<file path="config.mk">
export PLATFORM = ihp-sg13g2
export DESIGN_NAME = seq_shift_add_mult_flat
export DESIGN_NICKNAME = d
export VERILOG_FILES = /design/src/rtl/seq_shift_add_mult_if.sv /design/src/rtl/seq_shift_add_mult.sv /design/src/flat_wrapper.sv
export SDC_FILE = /design/constraint.sdc
export NUM_CORES = 1
export LEC_CHECK = 0
export BUFFER_PORTS_ARGS = -buffer_cell sg13g2_buf_2
export CORE_MARGIN = 17
export CORE_UTILIZATION = 51
export DETAILED_ROUTE_END_ITERATION = 12
export MAX_ROUTING_LAYER = Metal4
export PLACE_DENSITY = 0.8
export SLEW_MARGIN = 20
export SYNTH_ARGS = -nofsm -noshare
export SYNTH_HDL_FRONTEND = slang
export SYNTH_SLANG_ARGS = --single-unit
export TNS_END_PERCENT = 30
</file>
<file path="constraint.sdc">
create_clock -name clk -period 1.3 [get_ports clk]
set_clock_uncertainty 0.1 [all_clocks]
set_input_delay 0.065 -clock clk [delete_from_list [all_inputs] [get_ports clk]]
set_output_delay 0.065 -clock clk [all_outputs]
set_load 0.03 [all_outputs]
</file>
<file path="src/rtl/seq_shift_add_mult_if.sv">
// seq_shift_add_mult_if
//   Bundle of the multiplier's handshake, operand/result bus and the link
//   to the external N-bit ripple-carry adder.
//
//   Handshake: start is a request that is accepted only on a rising clock
//   edge where the multiplier is idle (busy=0). Requests made while busy=1
//   are dropped, not queued. busy rises on the accept edge. done is a
//   one-cycle pulse on the edge where product becomes valid, and busy falls
//   on that same edge. product holds its value until the next done.
//
//   Signals:
//     start, a_in, b_in        : request and operands (into the multiplier)
//     busy, done, product      : status and result (out of the multiplier)
//     add_a, add_b, add_cin    : adder operands (out of the multiplier)
//     add_sum, add_cout        : adder result (into the multiplier)
//
//   Modports: slave = multiplier side, master = the surrounding datapath
//   together with the adder.
interface seq_shift_add_mult_if #(
  parameter int N = 4
);
  logic           start;
  logic [N-1:0]   a_in;
  logic [N-1:0]   b_in;
  logic           busy;
  logic           done;
  logic [2*N-1:0] product;
  logic [N-1:0]   add_a;
  logic [N-1:0]   add_b;
  logic           add_cin;
  logic [N-1:0]   add_sum;
  logic           add_cout;

  modport slave (
    input  start, a_in, b_in, add_sum, add_cout,
    output busy, done, product, add_a, add_b, add_cin
  );

  modport master (
    output start, a_in, b_in, add_sum, add_cout,
    input  busy, done, product, add_a, add_b, add_cin
  );
endinterface

</file>
<file path="src/rtl/seq_shift_add_mult.sv">
// seq_shift_add_mult
//   Sequential unsigned N x N shift-add multiplier. One partial-product
//   iteration per clock, using an external N-bit adder for the A + M step.
//   The product is valid N edges after the accept edge.
//
//   Ports:
//     clk      : system clock, rising edge
//     rst_n    : asynchronous active-low reset
//     bus      : handshake, operands, result and adder link (slave modport)
//     state_o  : current controller state (0 = IDLE, 1 = RUN), debug only
module seq_shift_add_mult #(
  parameter int N = 4
) (
  input  logic                 clk,
  input  logic                 rst_n,
  seq_shift_add_mult_if.slave  bus,
  output logic                 state_o
);

  localparam int CW = $clog2(N + 1);

  typedef enum logic {
    IDLE = 1'b0,
    RUN  = 1'b1
  } state_t;

  state_t         state_q, state_d;
  logic [N-1:0]   m_q, m_d;
  logic [N-1:0]   a_q, a_d;
  logic [N-1:0]   q_q, q_d;
  logic [CW-1:0]  cnt_q, cnt_d;
  logic           busy_q, busy_d;
  logic           done_q, done_d;
  logic [2*N-1:0] product_q, product_d;

  logic [N-1:0]   add_a_w;
  logic [N-1:0]   add_b_w;
  logic [2*N-1:0] shift_w;

  // {add_cout, add_sum, Q} shifted right by one: the carry lands in the A
  // MSB and the sum LSB moves into the Q MSB. Q[0] has been consumed.
  assign shift_w = {bus.add_cout, bus.add_sum, q_q[N-1:1]};

  always_ff @(posedge clk or negedge rst_n) begin
    if (!rst_n) begin
      state_q   <= IDLE;
      m_q       <= '0;
      a_q       <= '0;
      q_q       <= '0;
      cnt_q     <= '0;
      busy_q    <= 1'b0;
      done_q    <= 1'b0;
      product_q <= '0;
    end else begin
      state_q   <= state_d;
      m_q       <= m_d;
      a_q       <= a_d;
      q_q       <= q_d;
      cnt_q     <= cnt_d;
      busy_q    <= busy_d;
      done_q    <= done_d;
      product_q <= product_d;
    end
  end

  always_comb begin
    state_d   = state_q;
    m_d       = m_q;
    a_d       = a_q;
    q_d       = q_q;
    cnt_d     = cnt_q;
    busy_d    = busy_q;
    done_d    = 1'b0;
    product_d = product_q;
    add_a_w   = '0;
    add_b_w   = '0;

    unique case (state_q)
      IDLE: begin
        if (bus.start) begin
          m_d     = bus.a_in;
          q_d     = bus.b_in;
          a_d     = '0;
          cnt_d   = CW'(N);
          busy_d  = 1'b1;
          state_d = RUN;
        end
      end
      RUN: begin
        add_a_w = a_q;
        add_b_w = q_q[0] ? m_q : '0;
        a_d     = shift_w[2*N-1:N];
        q_d     = shift_w[N-1:0];
        cnt_d   = cnt_q - CW'(1);
        if (cnt_q == CW'(1)) begin
          product_d = shift_w;
          done_d    = 1'b1;
          busy_d    = 1'b0;
          state_d   = IDLE;
        end
      end
      default: state_d = IDLE;
    endcase
  end

  assign bus.add_a   = add_a_w;
  assign bus.add_b   = add_b_w;
  assign bus.add_cin = 1'b0;
  assign bus.busy    = busy_q;
  assign bus.done    = done_q;
  assign bus.product = product_q;
  assign state_o     = state_q;

endmodule

</file>
<file path="src/flat_wrapper.sv">
// flat-port wrapper written by rule: the top's interface ports become plain ports
module seq_shift_add_mult_flat 
#(
  parameter int N = 4
)
  (clk, rst_n, state_o, bus_start, bus_a_in, bus_b_in, bus_add_sum, bus_add_cout, bus_busy, bus_done, bus_product, bus_add_a, bus_add_b, bus_add_cin);
  seq_shift_add_mult_if #(.N(N)) bus_i ();
  input  logic clk;
  input  logic rst_n;
  output logic state_o;
  input wire logic [$bits(bus_i.start)-1:0] bus_start;
  input wire logic [$bits(bus_i.a_in)-1:0] bus_a_in;
  input wire logic [$bits(bus_i.b_in)-1:0] bus_b_in;
  input wire logic [$bits(bus_i.add_sum)-1:0] bus_add_sum;
  input wire logic [$bits(bus_i.add_cout)-1:0] bus_add_cout;
  output wire logic [$bits(bus_i.busy)-1:0] bus_busy;
  output wire logic [$bits(bus_i.done)-1:0] bus_done;
  output wire logic [$bits(bus_i.product)-1:0] bus_product;
  output wire logic [$bits(bus_i.add_a)-1:0] bus_add_a;
  output wire logic [$bits(bus_i.add_b)-1:0] bus_add_b;
  output wire logic [$bits(bus_i.add_cin)-1:0] bus_add_cin;
  assign bus_i.start = bus_start;
  assign bus_i.a_in = bus_a_in;
  assign bus_i.b_in = bus_b_in;
  assign bus_i.add_sum = bus_add_sum;
  assign bus_i.add_cout = bus_add_cout;
  assign bus_busy = bus_i.busy;
  assign bus_done = bus_i.done;
  assign bus_product = bus_i.product;
  assign bus_add_a = bus_i.add_a;
  assign bus_add_b = bus_i.add_b;
  assign bus_add_cin = bus_i.add_cin;
  seq_shift_add_mult #(.N(N)) u_core (.clk(clk), .rst_n(rst_n), .bus(bus_i), .state_o(state_o));
endmodule
</file>
<file path="ihp-sg13g2_excerpts/config.mk">
# From ihp-sg13g2/config.mk (excerpt)
# The design's config.mk overrides what is set with ?=.
export DONT_USE_CELLS += \
sg13g2_lgcp_1 \
sg13g2_sighold \
sg13g2_slgcp_1 \
sg13g2_dfrbp_2
export MIN_ROUTING_LAYER    ?= Metal2
export MAX_ROUTING_LAYER    ?= Metal5
</file>
<file path="ihp-sg13g2_excerpts/tech.lef">
# From ihp-sg13g2/lef/sg13g2_tech.lef (excerpt)
LAYER Metal2
  TYPE ROUTING ;
  DIRECTION VERTICAL ;
  PITCH 0.48 ;
  WIDTH 0.20 ;
END Metal2
LAYER Metal3
  TYPE ROUTING ;
  DIRECTION HORIZONTAL ;
  PITCH 0.42 ;
  WIDTH 0.20 ;
END Metal3
LAYER Metal4
  TYPE ROUTING ;
  DIRECTION VERTICAL ;
  PITCH 0.48 ;
  WIDTH 0.20 ;
END Metal4
LAYER Metal5
  TYPE ROUTING ;
  DIRECTION HORIZONTAL ;
  PITCH 0.42 ;
  WIDTH 0.20 ;
END Metal5
# From ihp-sg13g2/lef/sg13g2_stdcell.lef (excerpt)
SITE CoreSite
  CLASS CORE ;
  SIZE 0.48 BY 3.78 ;
END CoreSite
</file>
<file path="ihp-sg13g2_excerpts/setRC.tcl">
# From ihp-sg13g2/setRC.tcl (excerpt)
# kohm/um and pF/um, for estimates until the routed wires are extracted.
set_layer_rc -layer Metal2 -resistance 2.53519E-03 -capacitance 1.69121E-04
set_layer_rc -layer Metal3 -resistance 1.54329E-03 -capacitance 1.82832E-04
set_layer_rc -layer Metal4 -resistance 6.31424E-04 -capacitance 1.66454E-04
set_layer_rc -layer Metal5 -resistance 6.84051E-04 -capacitance 8.57431E-05
set_wire_rc -signal -resistance 2.07259E-03 -capacitance 1.73072E-04
set_wire_rc -clock -resistance 2.48603E-03 -capacitance 1.44812E-04
</file>
<file path="ihp-sg13g2_excerpts/cells.lib">
/* Parts of the Liberty data used for synthesis and timing (excerpt, values as in the source).
   Cells: for some kinds of gate, the type with the most instances after synthesis of run 1. Some
   cells of the worst setup path after layout of run 1 are included. Some of that path's arcs have
   their delay table, with only the index points near the path's slews and loads. Further tables are
   examples, with their first few index points only. Everything else is left out. */
/* ihp-sg13g2/lib/sg13g2_stdcell_typ_1p20V_25C.lib */
library (sg13g2_stdcell_typ_1p20V_25C) {
  delay_model : table_lookup;
  capacitive_load_unit (1,pf);
  leakage_power_unit : "1pW";
  time_unit : "1ns";
  voltage_unit : "1V";
  nom_temperature : 25;
  nom_voltage : 1.2;
  operating_conditions (sg13g2_stdcell_typ_1p20V_25C) {
    process : 1;
    temperature : 25;
    voltage : 1.2;
  }
  power_lut_template (POWER_7x7ds1) {
    variable_1 : input_transition_time;
    variable_2 : total_output_net_capacitance;
  }
  lu_table_template (TIMING_DELAY_7x7ds1) {
    variable_1 : input_net_transition;
    variable_2 : total_output_net_capacitance;
  }
  power_lut_template (passive_POWER_7x1ds1) {
    variable_1 : input_transition_time;
  }
  cell (sg13g2_and2_1) {
    area : 9.072;
    cell_leakage_power : 137.61;
    pin (X) {
      direction : "output";
      function : "(A*B)";
      timing () {
        related_pin : "A";
        timing_sense : positive_unate;
        timing_type : combinational;
        cell_rise (TIMING_DELAY_7x7ds1) {
          index_1 ("0.0966, 0.174");
          index_2 ("0.001, 0.0234");
          values ( \
            "0.0984872, 0.168245", \
            "0.119611, 0.190195" \
          );
        }
      }
    }
    pin (A) {
      direction : "input";
      capacitance : 0.00254256;
    }
    pin (B) {
      direction : "input";
      capacitance : 0.00253612;
    }
  }
  cell (sg13g2_buf_1) {
    area : 7.2576;
    pin (X) {
      direction : "output";
      function : "A";
      timing () {
        related_pin : "A";
        timing_sense : positive_unate;
        timing_type : combinational;
        cell_rise (TIMING_DELAY_7x7ds1) {
          index_1 ("0.0186, 0.0966, 0.174");
          index_2 ("0.001, 0.0234, 0.039, 0.0648");
          values ( \
            "0.0497009, 0.115315, 0.158891, 0.230819", \
            "0.0829743, 0.149228, 0.192875, 0.26469", \
            "0.103788, 0.170779, 0.214343, 0.286279" \
          );
        }
      }
    }
    pin (A) {
      direction : "input";
      capacitance : 0.00226339;
    }
  }
  cell (sg13g2_buf_2) {
    area : 9.072;
    pin (X) {
      direction : "output";
      function : "A";
      timing () {
        related_pin : "A";
        timing_sense : positive_unate;
        timing_type : combinational;
        cell_rise (TIMING_DELAY_7x7ds1) {
          index_1 ("0.0186, 0.0966");
          index_2 ("0.001, 0.0468, 0.078");
          values ( \
            "0.0560683, 0.126202, 0.169967", \
            "0.0935084, 0.164723, 0.20844" \
          );
        }
      }
    }
    pin (A) {
      direction : "input";
      capacitance : 0.00261926;
    }
  }
  cell (sg13g2_dfrbpq_1) {
    area : 48.9888;
    cell_leakage_power : 510.516;
    pin (Q) {
      direction : "output";
      function : "IQ";
    }
    pin (CLK) {
      direction : "input";
      capacitance : 0.00276968;
      internal_power () {
        rise_power (passive_POWER_7x1ds1) {
          index_1 ("0.0186, 0.0966, 0.174");
          values ( \
            "0.0110468, 0.0106605, 0.0106869" \
          );
        }
      }
    }
    pin (D) {
      direction : "input";
      capacitance : 0.00141962;
    }
    pin (RESET_B) {
      direction : "input";
      capacitance : 0.00508666;
    }
    ff (IQ,IQN) {
      clear : "RESET_B'";
      clocked_on : "CLK";
      next_state : "D";
    }
  }
  cell (sg13g2_dfrbpq_2) {
    area : 50.8032;
    pin (Q) {
      direction : "output";
      function : "IQ";
      timing () {
        related_pin : "CLK";
        timing_sense : non_unate;
        timing_type : rising_edge;
        cell_rise (TIMING_DELAY_7x7ds1) {
          index_1 ("0.0186, 0.0966, 0.174");
          index_2 ("0.001, 0.0468");
          values ( \
            "0.167479, 0.239245", \
            "0.205028, 0.276785", \
            "0.230715, 0.302456" \
          );
        }
      }
    }
    pin (CLK) {
      direction : "input";
      capacitance : 0.00277906;
    }
    pin (D) {
      direction : "input";
      capacitance : 0.00142328;
    }
    pin (RESET_B) {
      direction : "input";
      capacitance : 0.00513072;
    }
    ff (IQ,IQN) {
      clear : "RESET_B'";
      clocked_on : "CLK";
      next_state : "D";
    }
  }
  cell (sg13g2_mux2_1) {
    area : 18.144;
    cell_leakage_power : 246.339;
    pin (X) {
      direction : "output";
      function : "(!S*A0)+(S*A1)";
      internal_power () {
        related_pin : "S";
        rise_power (POWER_7x7ds1) {
          index_1 ("0.0186, 0.0966");
          index_2 ("0.001, 0.0234, 0.039");
          values ( \
            "0.00907677, 0.00945737, 0.00948487", \
            "0.00898543, 0.00934673, 0.00940513" \
          );
        }
      }
    }
    pin (A0) {
      direction : "input";
      capacitance : 0.00278055;
    }
    pin (A1) {
      direction : "input";
      capacitance : 0.00288461;
    }
    pin (S) {
      direction : "input";
      capacitance : 0.00505031;
    }
  }
}
</file>
-- The excerpt's cells in the synthesized netlist of run 1
- cells by type (library cell ; count ; area of all instances (um2)):
    dfrbpq_1 ; 26 ; 1273.7
    mux2_1 ; 12 ; 217.7
    and2_1 ; 10 ; 90.7
    buf_1 ; 4 ; 29.0
    other types (15) ; 46 ; 417.2
    all cells ; 98 ; 2028.3

-- Cell delays on the worst setup path of the routed design of run 1
Extracted parasitics: loads include the wires, and delays are computed at the effective capacitance, not at the whole load.
- kind: register to output
- launch clock arrival: 0.2022 ns
- arcs (library cell ; pins ; transitions ; input wire delay (ns) ; input slew (ns) ; fanout ; output load (pF) ; arc delay (ns)):
    dfrbpq_2 ; CLK->Q ; rise->rise ; 0.0000 ; 0.0708 ; 7 ; 0.0346 ; 0.2450
    buf_1 ; A->X ; rise->rise ; 0.0002 ; 0.0806 ; 5 ; 0.0217 ; 0.1372
    buf_1 ; A->X ; rise->rise ; 0.0002 ; 0.0961 ; 7 ; 0.0316 ; 0.1716
    and2_1 ; A->X ; rise->rise ; 0.0004 ; 0.1345 ; 1 ; 0.0061 ; 0.1248
    buf_2 ; A->X ; rise->rise ; 0.0001 ; 0.0406 ; 1 ; 0.0342 ; 0.1172
- arrival: 0.9995 ns
- required time: 1.1350 ns
- setup slack: 0.1355 ns

==> results.sh, run 1 <==
export IMPL_design_power_total_mw=2.994
export IMPL_post_dr_vias_cell=5.503
export IMPL_postPlaceCellArea_sq_um=2337
export IMPL_utilization_pct=69.95
export IMPL_crit_arrival_ns=1.00
export IMPL_fmax_mhz=858.8
export IMPL_power_switching_share_pct=29.39
export IMPL_timing_critical_path_mode_cell="sg13g2_buf_1"
export IMPL_synth_compound_area_share_pct=8.133
export IMPL_synth_area_leader_cell="sg13g2_dfrbpq_1"
export IMPL_route_final_wire_length_mm=4.014
export IMPL_layout_drive_gt1_share_pct=26.75
export IMPL_antenna_left=0
export IMPL_synthesis_instances=98
export IMPL_cp_cell_sequence="buf_1 > buf_1 > and2_1 > buf_2"
export IMPL_rsz0062_at_grt="no"
export IMPL_wirelength_metal2_mm=2.288
export IMPL_final_critical_delay_including_setup_and_external_delays_ns=1.164
export IMPL_design_portCount=36
export IMPL_initialDrtViolationCount=81
export IMPL_layout_nets=173
export IMPL_io_buffer_count=34
export IMPL_pwr_share_clk_pct=8.3
export IMPL_metal3RoutedLength_mm=1.672
export IMPL_first_global_vias=964
export IMPL_floorplan_initialDensity_pct=53.75
export IMPL_numCtsBuffers=5
export IMPL_timing_max_transition_violations_final=0
export IMPL_summed_negative_setup_slack_over_all_endpoints_ns=0
export IMPL_worst_slew_margin_rel_pct=90.80
export IMPL_mostFrequentLayoutCell="sg13g2_buf_2"
export IMPL_grt_util_all_layers_pct=9.120
export IMPL_postSynthRegisterBits=26
export IMPL_peakVddDrop_v=0.005911
export IMPL_crit_path_start_kind="flop"
export IMPL_core_area_sq_um=3774
export IMPL_cpLargestDelayFamily="buffers and inverters"
export IMPL_metal4_wire_len_microns=54
export IMPL_seqPwrFrac_pct=57.2
export IMPL_synth_comb_area_leader="simple AND/OR/NAND/NOR gates"
export IMPL_clkTransAtPathRegs_ns=0.07
export IMPL_synth_seq_area_share_pct=62.80
export IMPL_filler_cell_count=171
export IMPL_gate_power_share_pct=34.5
export IMPL_critPathKind="reg -> out"
export IMPL_drv_fanout=0
export IMPL_htreeDepth=2
export IMPL_outcome="complete, no violations"
export IMPL_die_w_microns=97.07
export IMPL_cap_viol_max_count=0
export IMPL_row_count=16
export IMPL_grt_pass1_wl_mm=6.451
export IMPL_post_synth_main_area_contributors="sg13g2_dfrbpq_1, sg13g2_mux2_1, sg13g2_and2_1"
export IMPL_multi_input_area_sq_um=636.9
export IMPL_drc_errors=0
export IMPL_clk_root_buffer_cell="sg13g2_buf_2"
export IMPL_synth_cell_types=19
export IMPL_area_growth_syn_to_fin_pct=30.14
export IMPL_post_drt_wl_per_cell_microns=25.57
export IMPL_worstPathRequired_ns=1.13
export IMPL_critical_path_buffers_and_inverters=3
export IMPL_place_detailed_hpwl_mm=2.930
export IMPL_crit_path_max_cell_delay_ns=0.25
export IMPL_r2r_slack_ns=0.23
export IMPL_synthXorXnorAreaFrac_pct=0.7156
export IMPL_postSynthAreaPerCell_sq_um=20.70
export IMPL_synth_fp_nets=114
export IMPL_design_area_sq_um=2640
export IMPL_grt_ovfl_total=0
export IMPL_netlist_area_sq_um=2028
export IMPL_max_slew_worst_pin_slew_ns=0.2308
export IMPL_layout_area_seq_sq_um=1276
export IMPL_static_leakage_power_nw=90.63
export IMPL_power_report_internal_total_mw=2.114
export IMPL_die_area_sq_um=9422
export IMPL_yosys_mux_area_fraction_pct=10.73
export IMPL_pwr_density_cell_nw_per_um2=1134
export IMPL_vias=864
export IMPL_clock_tree_from_tritoncts="built"
export IMPL_most_common_layout_cells="sg13g2_buf_2, sg13g2_dfrbpq_1, sg13g2_dlygate4sd3_1"
export IMPL_grt_max_degree=9
export IMPL_numClockSinks=26
export IMPL_cp_slowest_cell="sg13g2_dfrbpq_2"
export IMPL_final_setup_viol_count=0
export IMPL_dr_pass1_iters=4
export IMPL_clock_path_buffers=2
export IMPL_synth_simple_gate_area_share_pct=11.81
export IMPL_crit_fanout=7
export IMPL_cts_post_setup_buffers_inserted=0
export IMPL_critPathCaptureType="primary output"
export IMPL_synthesis_yosys_warnings=1
export IMPL_clkLatencyLatePin_ns=0.21
export IMPL_netlist_area_leader_share_pct=62.80
export IMPL_final_clock_period_utilization_by_the_worst_path_pct=89.58
export IMPL_timing_final_hold_violations=0
export IMPL_hold_path_class="reg -> reg"
export IMPL_grt_antenna_before_repair=0
export IMPL_netSwitchingPower_uw=880.1
export IMPL_gpl_final_weighted_congestion=0.6174
export IMPL_antenna_cells_inserted=0
export IMPL_tap_cell_count=0
export IMPL_die_height_microns=97.07
timing repair:
action / 4_1_cts / 5_1_grt
gates resized for setup: 0 / 1
setup endpoints to repair: 0 / 1
hold endpoints to repair: 20 / 0
hold buffers: 15 / 0
synthesized netlist by cell type, drive strengths merged:
cell / n
o21ai: 7
a21oi: 5
or4: 1
a21o: 1
dfrbpq: 26
xnor2: 1
nor3: 1
nor2: 4
mux2: 12
buf: 6
a22oi: 4
nor2b: 5
and2: 10
nand2: 7
inv: 7
tielo: 1
power groups by stage:
stage               registers [mW]  clock network, mW  logic, mW
floorplan                     1.83                  0      0.579
global placement              1.71                  0      0.984
detailed placement            1.73                  0       1.01
CTS                           1.71              0.249       1.05
global route                  1.74              0.279       1.13
finish                        1.71              0.247       1.03
path summary, 6_finish.rpt:
check                                            startpoint                           endpoint  depth (start not counted)
worst max-delay path               u_core.state_o$_DFF_PN0_                       bus_add_a[2]                          4
worst min-delay path            u_core.bus.busy$_DFFE_PN0P_        u_core.bus.busy$_DFFE_PN0P_                          2
worst max register to register     u_core.state_o$_DFF_PN0_  u_core.bus.product[7]$_DFFE_PN0P_                          4
worst min register to register  u_core.bus.busy$_DFFE_PN0P_        u_core.bus.busy$_DFFE_PN0P_                          2
max in group asynchronous                             rst_n          u_core.a_q[1]$_DFFE_PN0P_                          3
min in group asynchronous                             rst_n          u_core.q_q[2]$_DFFE_PN0P_                          2
metal layers:
metal   vias to the layer above  global-route usage, %  share of wire (%)
Metal1                      460                      -                  -
Metal2                      395                  17.58                 57
Metal3                        9                  9.612                 42
Metal4                        0                      0                1.3
Metal5                        -                      -                  0
registers in the layout, indices dropped and copies added (netlist names):
signal,flops
u_core.a_q,4
u_core.bus.busy,1
u_core.bus.done,1
u_core.bus.product,8
u_core.cnt_q,3
u_core.m_q,4
u_core.q_q,4
u_core.state_o,1
stage by stage:
stage          hold WS (ns)  setup slack (ns)  cells
6_report             0.2094            0.1355    157
5_1_grt              0.2337           0.04816    157
4_1_cts              0.2151           0.08172    157
3_5_place_dp         0.1467            0.1957    135
3_3_place_gp         0.1393            0.2541    135
2_1_floorplan       0.06201            0.2463     98
worst min-delay path, cell delays in order (launching register included):
cell,delay [ns]
sg13g2_dfrbpq_1,0.19
sg13g2_a21oi_1,0.05
sg13g2_nor2_1,0.04
area by class of cell:
class                   instances  area share (%)
multi-input cells              58           24.12
clock buffers                   5           1.718
tie cells                       1          0.2749
inverters                       7           1.649
repair buffers                 58           23.51
flip-flops and latches         26           48.32
clock inverters                 2          0.4124
cell families (layout without fill, tap and decap cells):
family	Yosys count	in the layout
compound gates	17	17
xor+xnor	1	1
buf+inv	13	72
flops	26	26
mux	12	12
other cells	1	1
simple gates	28	28
Note: power is estimated with default switching activity, not from simulation.
==> run 2: changes to the inputs <==
Clock period 1.3 ns to 1.25 ns, I/O delays scaled along.
==> results.sh, run 2 (synthesis results as in run 1) <==
export IMPL_drc_errors=0
export IMPL_pwr_density_cell_nw_per_um2=1164
export IMPL_final_setup_viol_count=0
export IMPL_max_reg_flops=8
export IMPL_dpl_cell_count=135
export IMPL_antenna_left=0
export IMPL_grt_util_all_layers_pct=8.535
export IMPL_clkLatencyLatePin_ns=0.20
export IMPL_clock_path_buffers=2
export IMPL_route_final_wire_length_mm=3.716
export IMPL_wirelength_metal2_mm=2.011
export IMPL_antenna_cells_inserted=0
export IMPL_design_portCount=36
export IMPL_mostFrequentLayoutCell="sg13g2_buf_2"
export IMPL_fmax_mhz=908.4
export IMPL_area_growth_syn_to_fin_pct=31.31
export IMPL_numClockSinks=26
export IMPL_grt_ovfl_total=0
export IMPL_layout_drive_gt1_share_pct=27.22
export IMPL_hold_slack_ns=0.2056
export IMPL_design_area_sq_um=2664
export IMPL_numCtsBuffers=5
export IMPL_final_critical_delay_including_setup_and_external_delays_ns=1.101
export IMPL_grt_pass1_wl_mm=6.112
export IMPL_hold_path_class="reg -> reg"
export IMPL_peakVddDrop_v=0.008403
export IMPL_post_drt_wl_per_cell_microns=23.52
export IMPL_die_area_sq_um=9422
export IMPL_core_area_sq_um=3774
export IMPL_most_common_layout_cells="sg13g2_buf_2, sg13g2_dfrbpq_1, sg13g2_dlygate4sd3_1"
export IMPL_htreeDepth=2
export IMPL_worstPathRequired_ns=1.09
export IMPL_initialDrtViolationCount=51
export IMPL_layout_nets=174
export IMPL_die_w_microns=97.07
export IMPL_layoutNonFillerInstCount=158
export IMPL_summed_negative_setup_slack_over_all_endpoints_ns=0
export IMPL_drv_fanout=0
export IMPL_metal4_wire_len_microns=24
export IMPL_tap_cell_count=0
export IMPL_setup_slack_ns=0.1492
export IMPL_outcome="complete, no violations"
export IMPL_gpl_final_weighted_congestion=0.6174
export IMPL_grt_max_degree=9
export IMPL_crit_path_start_kind="flop"
export IMPL_row_count=16
export IMPL_rsz0062_at_grt="no"
export IMPL_crit_fanout=7
export IMPL_critPathKind="reg -> out"
export IMPL_vias=840
export IMPL_timing_max_transition_violations_final=0
export IMPL_place_detailed_hpwl_mm=2.771
export IMPL_io_buffer_count=34
export IMPL_die_height_microns=97.07
export IMPL_first_global_vias=948
export IMPL_r2r_slack_ns=0.18
export IMPL_worst_slew_margin_rel_pct=90.05
export IMPL_cap_viol_max_count=0
export IMPL_postPlaceCellArea_sq_um=2342
export IMPL_static_leakage_power_nw=89.64
export IMPL_grt_antenna_before_repair=0
export IMPL_clk_root_buffer_cell="sg13g2_buf_2"
export IMPL_final_clock_period_utilization_by_the_worst_path_pct=88.06
export IMPL_timing_final_hold_violations=0
export IMPL_max_slew_worst_pin_slew_ns=0.2496
export IMPL_cts_post_setup_buffers_inserted=0
export IMPL_metal3RoutedLength_mm=1.681
export IMPL_critPathCaptureType="primary output"
export IMPL_floorplan_initialDensity_pct=53.75
export IMPL_placement_setup_worst_slack_ns=0.1601
export IMPL_crit_arrival_ns=0.94
export IMPL_clkTransAtPathRegs_ns=0.07
export IMPL_clock_tree_from_tritoncts="built"
export IMPL_post_dr_vias_cell=5.316
export IMPL_dr_pass1_iters=4
## run 2: cell count changes in the layout (fill, tap and decap cells not counted), sizes merged
cell / delta
dlygate4sd3: +1
## run 2: metal layers
layer	track usage, %	vias up	share of wire [%]
Metal1	-	463	-
Metal2	15.25	371	54
Metal3	9.886	6	45
Metal4	0	0	0.65
Metal5	-	-	0
## run 2: repair_timing
item | 4_1_cts | 5_1_grt
gates resized for setup | 0 | 2
hold buffers | 16 | 0
setup endpoints to repair | 0 | 5
hold endpoints to repair | 22 | 0
## run 2: critical path, stage by stage, from the launching register on
cell and delay (ns):
sg13g2_dfrbpq_2 0.24, sg13g2_buf_2 0.13, sg13g2_buf_1 0.15, sg13g2_and2_1 0.11
sg13g2_buf_2 0.11
## run 2: worst paths after layout
check | cells after the start | end | start
worst min-delay path | 2 | u_core.bus.busy$_DFFE_PN0P_ | u_core.bus.busy$_DFFE_PN0P_
max in group asynchronous | 3 | u_core.q_q[0]$_DFFE_PN0P_ | rst_n
worst min register to register | 2 | u_core.bus.busy$_DFFE_PN0P_ | u_core.bus.busy$_DFFE_PN0P_
worst max-delay path | 4 | bus_add_a[2] | u_core.state_o$_DFF_PN0_
min in group asynchronous | 2 | u_core.q_q[2]$_DFFE_PN0P_ | rst_n
worst max register to register | 4 | u_core.bus.product[7]$_DFFE_PN0P_ | u_core.state_o$_DFF_PN0_
## run 2: report_power, final
group          switching [mW]  internal (mW)  total [mW]
clock network           0.160         0.0852       0.246
logic                   0.579          0.505        1.08
registers               0.142           1.63        1.77
total                   0.882           2.22        3.10
## run 2: cell type report
type,count,area (sq um)
Timing Repair Buffer,59,644.1
Clock inverter,2,10.89
Clock buffer,5,45.36
Multi-Input combinational cell,58,636.9
Sequential cell,26,1276
Fill cell,177,1110
Inverter,7,43.55
Tie cell,1,7.258
## run 2: per-stage QoR
step	power [mW]	utilization, %
after CTS	3.114	70.48
after global placement	2.807	62.07
after global routing	3.274	70.58
after detailed placement	2.834	62.07
final	3.100	70.58
after floorplan	2.502	-
==> run 3: changes to the inputs <==
Settings changed: CORE_MARGIN 17 to default.
==> results.sh, run 3 (synthesis results as in run 1) <==
export IMPL_numClockSinks=26
export IMPL_final_setup_viol_count=0
export IMPL_timing_final_hold_violations=0
export IMPL_layout_drive_gt1_share_pct=28.21
export IMPL_crit_fanout=7
export IMPL_final_critical_delay_including_setup_and_external_delays_ns=1.138
export IMPL_mostFrequentLayoutCell="sg13g2_buf_2"
export IMPL_antenna_cells_inserted=0
export IMPL_static_leakage_power_nw=92.07
export IMPL_critPathKind="reg -> out"
export IMPL_pwr_density_cell_nw_per_um2=1178
export IMPL_summed_negative_setup_slack_over_all_endpoints_ns=0
export IMPL_design_power_total_mw=3.101
export IMPL_max_reg_flops=8
export IMPL_row_count=16
export IMPL_peakVddDrop_v=0.005525
export IMPL_vias=851
export IMPL_htreeDepth=2
export IMPL_use_metal4_pct=0
export IMPL_die_height_microns=98.07
export IMPL_first_global_vias=933
export IMPL_tap_cell_count=0
export IMPL_fmax_mhz=879.1
export IMPL_layout_nets=172
export IMPL_antenna_left=0
export IMPL_floorplan_initialDensity_pct=53.75
export IMPL_post_dr_vias_cell=5.455
export IMPL_die_w_microns=98.07
export IMPL_filler_cell_count=171
export IMPL_drc_errors=0
export IMPL_cap_viol_max_count=0
export IMPL_io_buffer_count=34
export IMPL_worstPathRequired_ns=1.09
export IMPL_cts_post_setup_buffers_inserted=0
export IMPL_numCtsBuffers=5
export IMPL_area_growth_syn_to_fin_pct=29.79
export IMPL_rsz0062_at_grt="no"
export IMPL_place_detailed_hpwl_mm=2.899
export IMPL_grt_util_metal2_pct=16.25
export IMPL_critPathCaptureType="primary output"
export IMPL_max_slew_worst_pin_slew_ns=0.2383
export IMPL_outcome="complete, no violations"
export IMPL_clock_path_buffers=2
export IMPL_grt_antenna_before_repair=0
export IMPL_drv_fanout=0
export IMPL_grt_use_metal3_pct=8.975
export IMPL_clkLatencyLatePin_ns=0.20
export IMPL_initialDrtViolationCount=57
export IMPL_dpl_cell_count=135
export IMPL_crit_arrival_ns=0.98
export IMPL_grt_ovfl_total=0
export IMPL_clk_root_buffer_cell="sg13g2_buf_2"
export IMPL_die_area_sq_um=9617
export IMPL_timing_max_transition_violations_final=0
export IMPL_crit_path_start_kind="flop"
export IMPL_hold_path_class="in -> reg"
export IMPL_design_portCount=36
export IMPL_most_common_layout_cells="sg13g2_buf_2, sg13g2_dfrbpq_1, sg13g2_dlygate4sd3_1"
export IMPL_dr_pass1_iters=4
export IMPL_final_clock_period_utilization_by_the_worst_path_pct=91.01
export IMPL_gpl_final_weighted_congestion=0.6087
export IMPL_route_final_wire_length_mm=3.759
export IMPL_worst_slew_margin_rel_pct=90.49
export IMPL_clkTransAtPathRegs_ns=0.07
export IMPL_global_route_layer_with_the_greatest_usage="Metal2"
export IMPL_setup_slack_ns=0.1124
export IMPL_layoutNonFillerInstCount=156
export IMPL_grt_max_degree=9
export IMPL_hold_slack_ns=0.008935
export IMPL_clock_tree_from_tritoncts="built"
export IMPL_core_area_sq_um=3774
export IMPL_placement_setup_worst_slack_ns=0.1801
export IMPL_grt_util_all_layers_pct=8.467
export IMPL_grt_pass1_wl_mm=6.163
export IMPL_post_drt_wl_per_cell_microns=24.10
export IMPL_r2r_slack_ns=0.18
-- run 3: per-layer routing --
| layer | routed length (microns) | up-vias |
|---|---|---|
| Metal5 | 0 | - |
| Metal4 | 29 | 0 |
| Metal3 | 1593 | 8 |
| Metal2 | 2136 | 382 |
| Metal1 | - | 461 |
-- run 3: worst paths after layout --
check / start / depth (start not counted) / endpoint
max: u_core.state_o$_DFF_PN0_ / 4 / bus_add_b[1]
min: bus_start / 4 / u_core.q_q[0]$_DFFE_PN0P_
max reg2reg: u_core.state_o$_DFF_PN0_ / 4 / u_core.q_q[3]$_DFFE_PN0P_
min reg2reg: u_core.q_q[2]$_DFFE_PN0P_ / 2 / u_core.q_q[1]$_DFFE_PN0P_
max in group asynchronous: rst_n / 3 / u_core.bus.done$_DFF_PN0_
min in group asynchronous: rst_n / 2 / u_core.a_q[0]$_DFFE_PN0P_
-- run 3: repair_timing --
| item | 4_1_cts | 5_1_grt |
|---|---|---|
| endpoints found under the setup margin | 3 | 7 |
| hold buffers | 14 | 0 |
| gates resized for setup | 1 | 2 |
| endpoints found under the hold margin | 21 | 0 |
-- run 3: layout make-up --
type | count | area [sq um] | share of cell area (%)
inverters | 7 | 43.55 | 1.654
clock inverters | 2 | 10.89 | 0.4135
repair buffers | 57 | 613.3 | 23.29
flip-flops and latches | 26 | 1276 | 48.45
multi-input cells | 58 | 636.9 | 24.19
clock buffers | 5 | 45.36 | 1.723
tie cells | 1 | 7.258 | 0.2757
-- run 3: per-stage QoR --
step                util (%)  cell area [sq um]
global route           69.76               2633
global placement       62.07               2342
floorplan                  -               2029
CTS                    69.66               2629
finish                 69.76               2633
detailed placement     62.07               2342
-- run 3: power breakdown --
part           switching [mW]  internal, mW  total [mW]
Sequential              0.142          1.63        1.77
Clock                   0.158        0.0852       0.244
Combinational           0.585         0.503        1.09
-- run 3: critical path, stage by stage (launching register included) --
cell and delay (ns):
sg13g2_dfrbpq_2 0.25, sg13g2_buf_1 0.15, sg13g2_and2_1 0.15, sg13g2_and2_1 0.12
sg13g2_buf_2 0.12
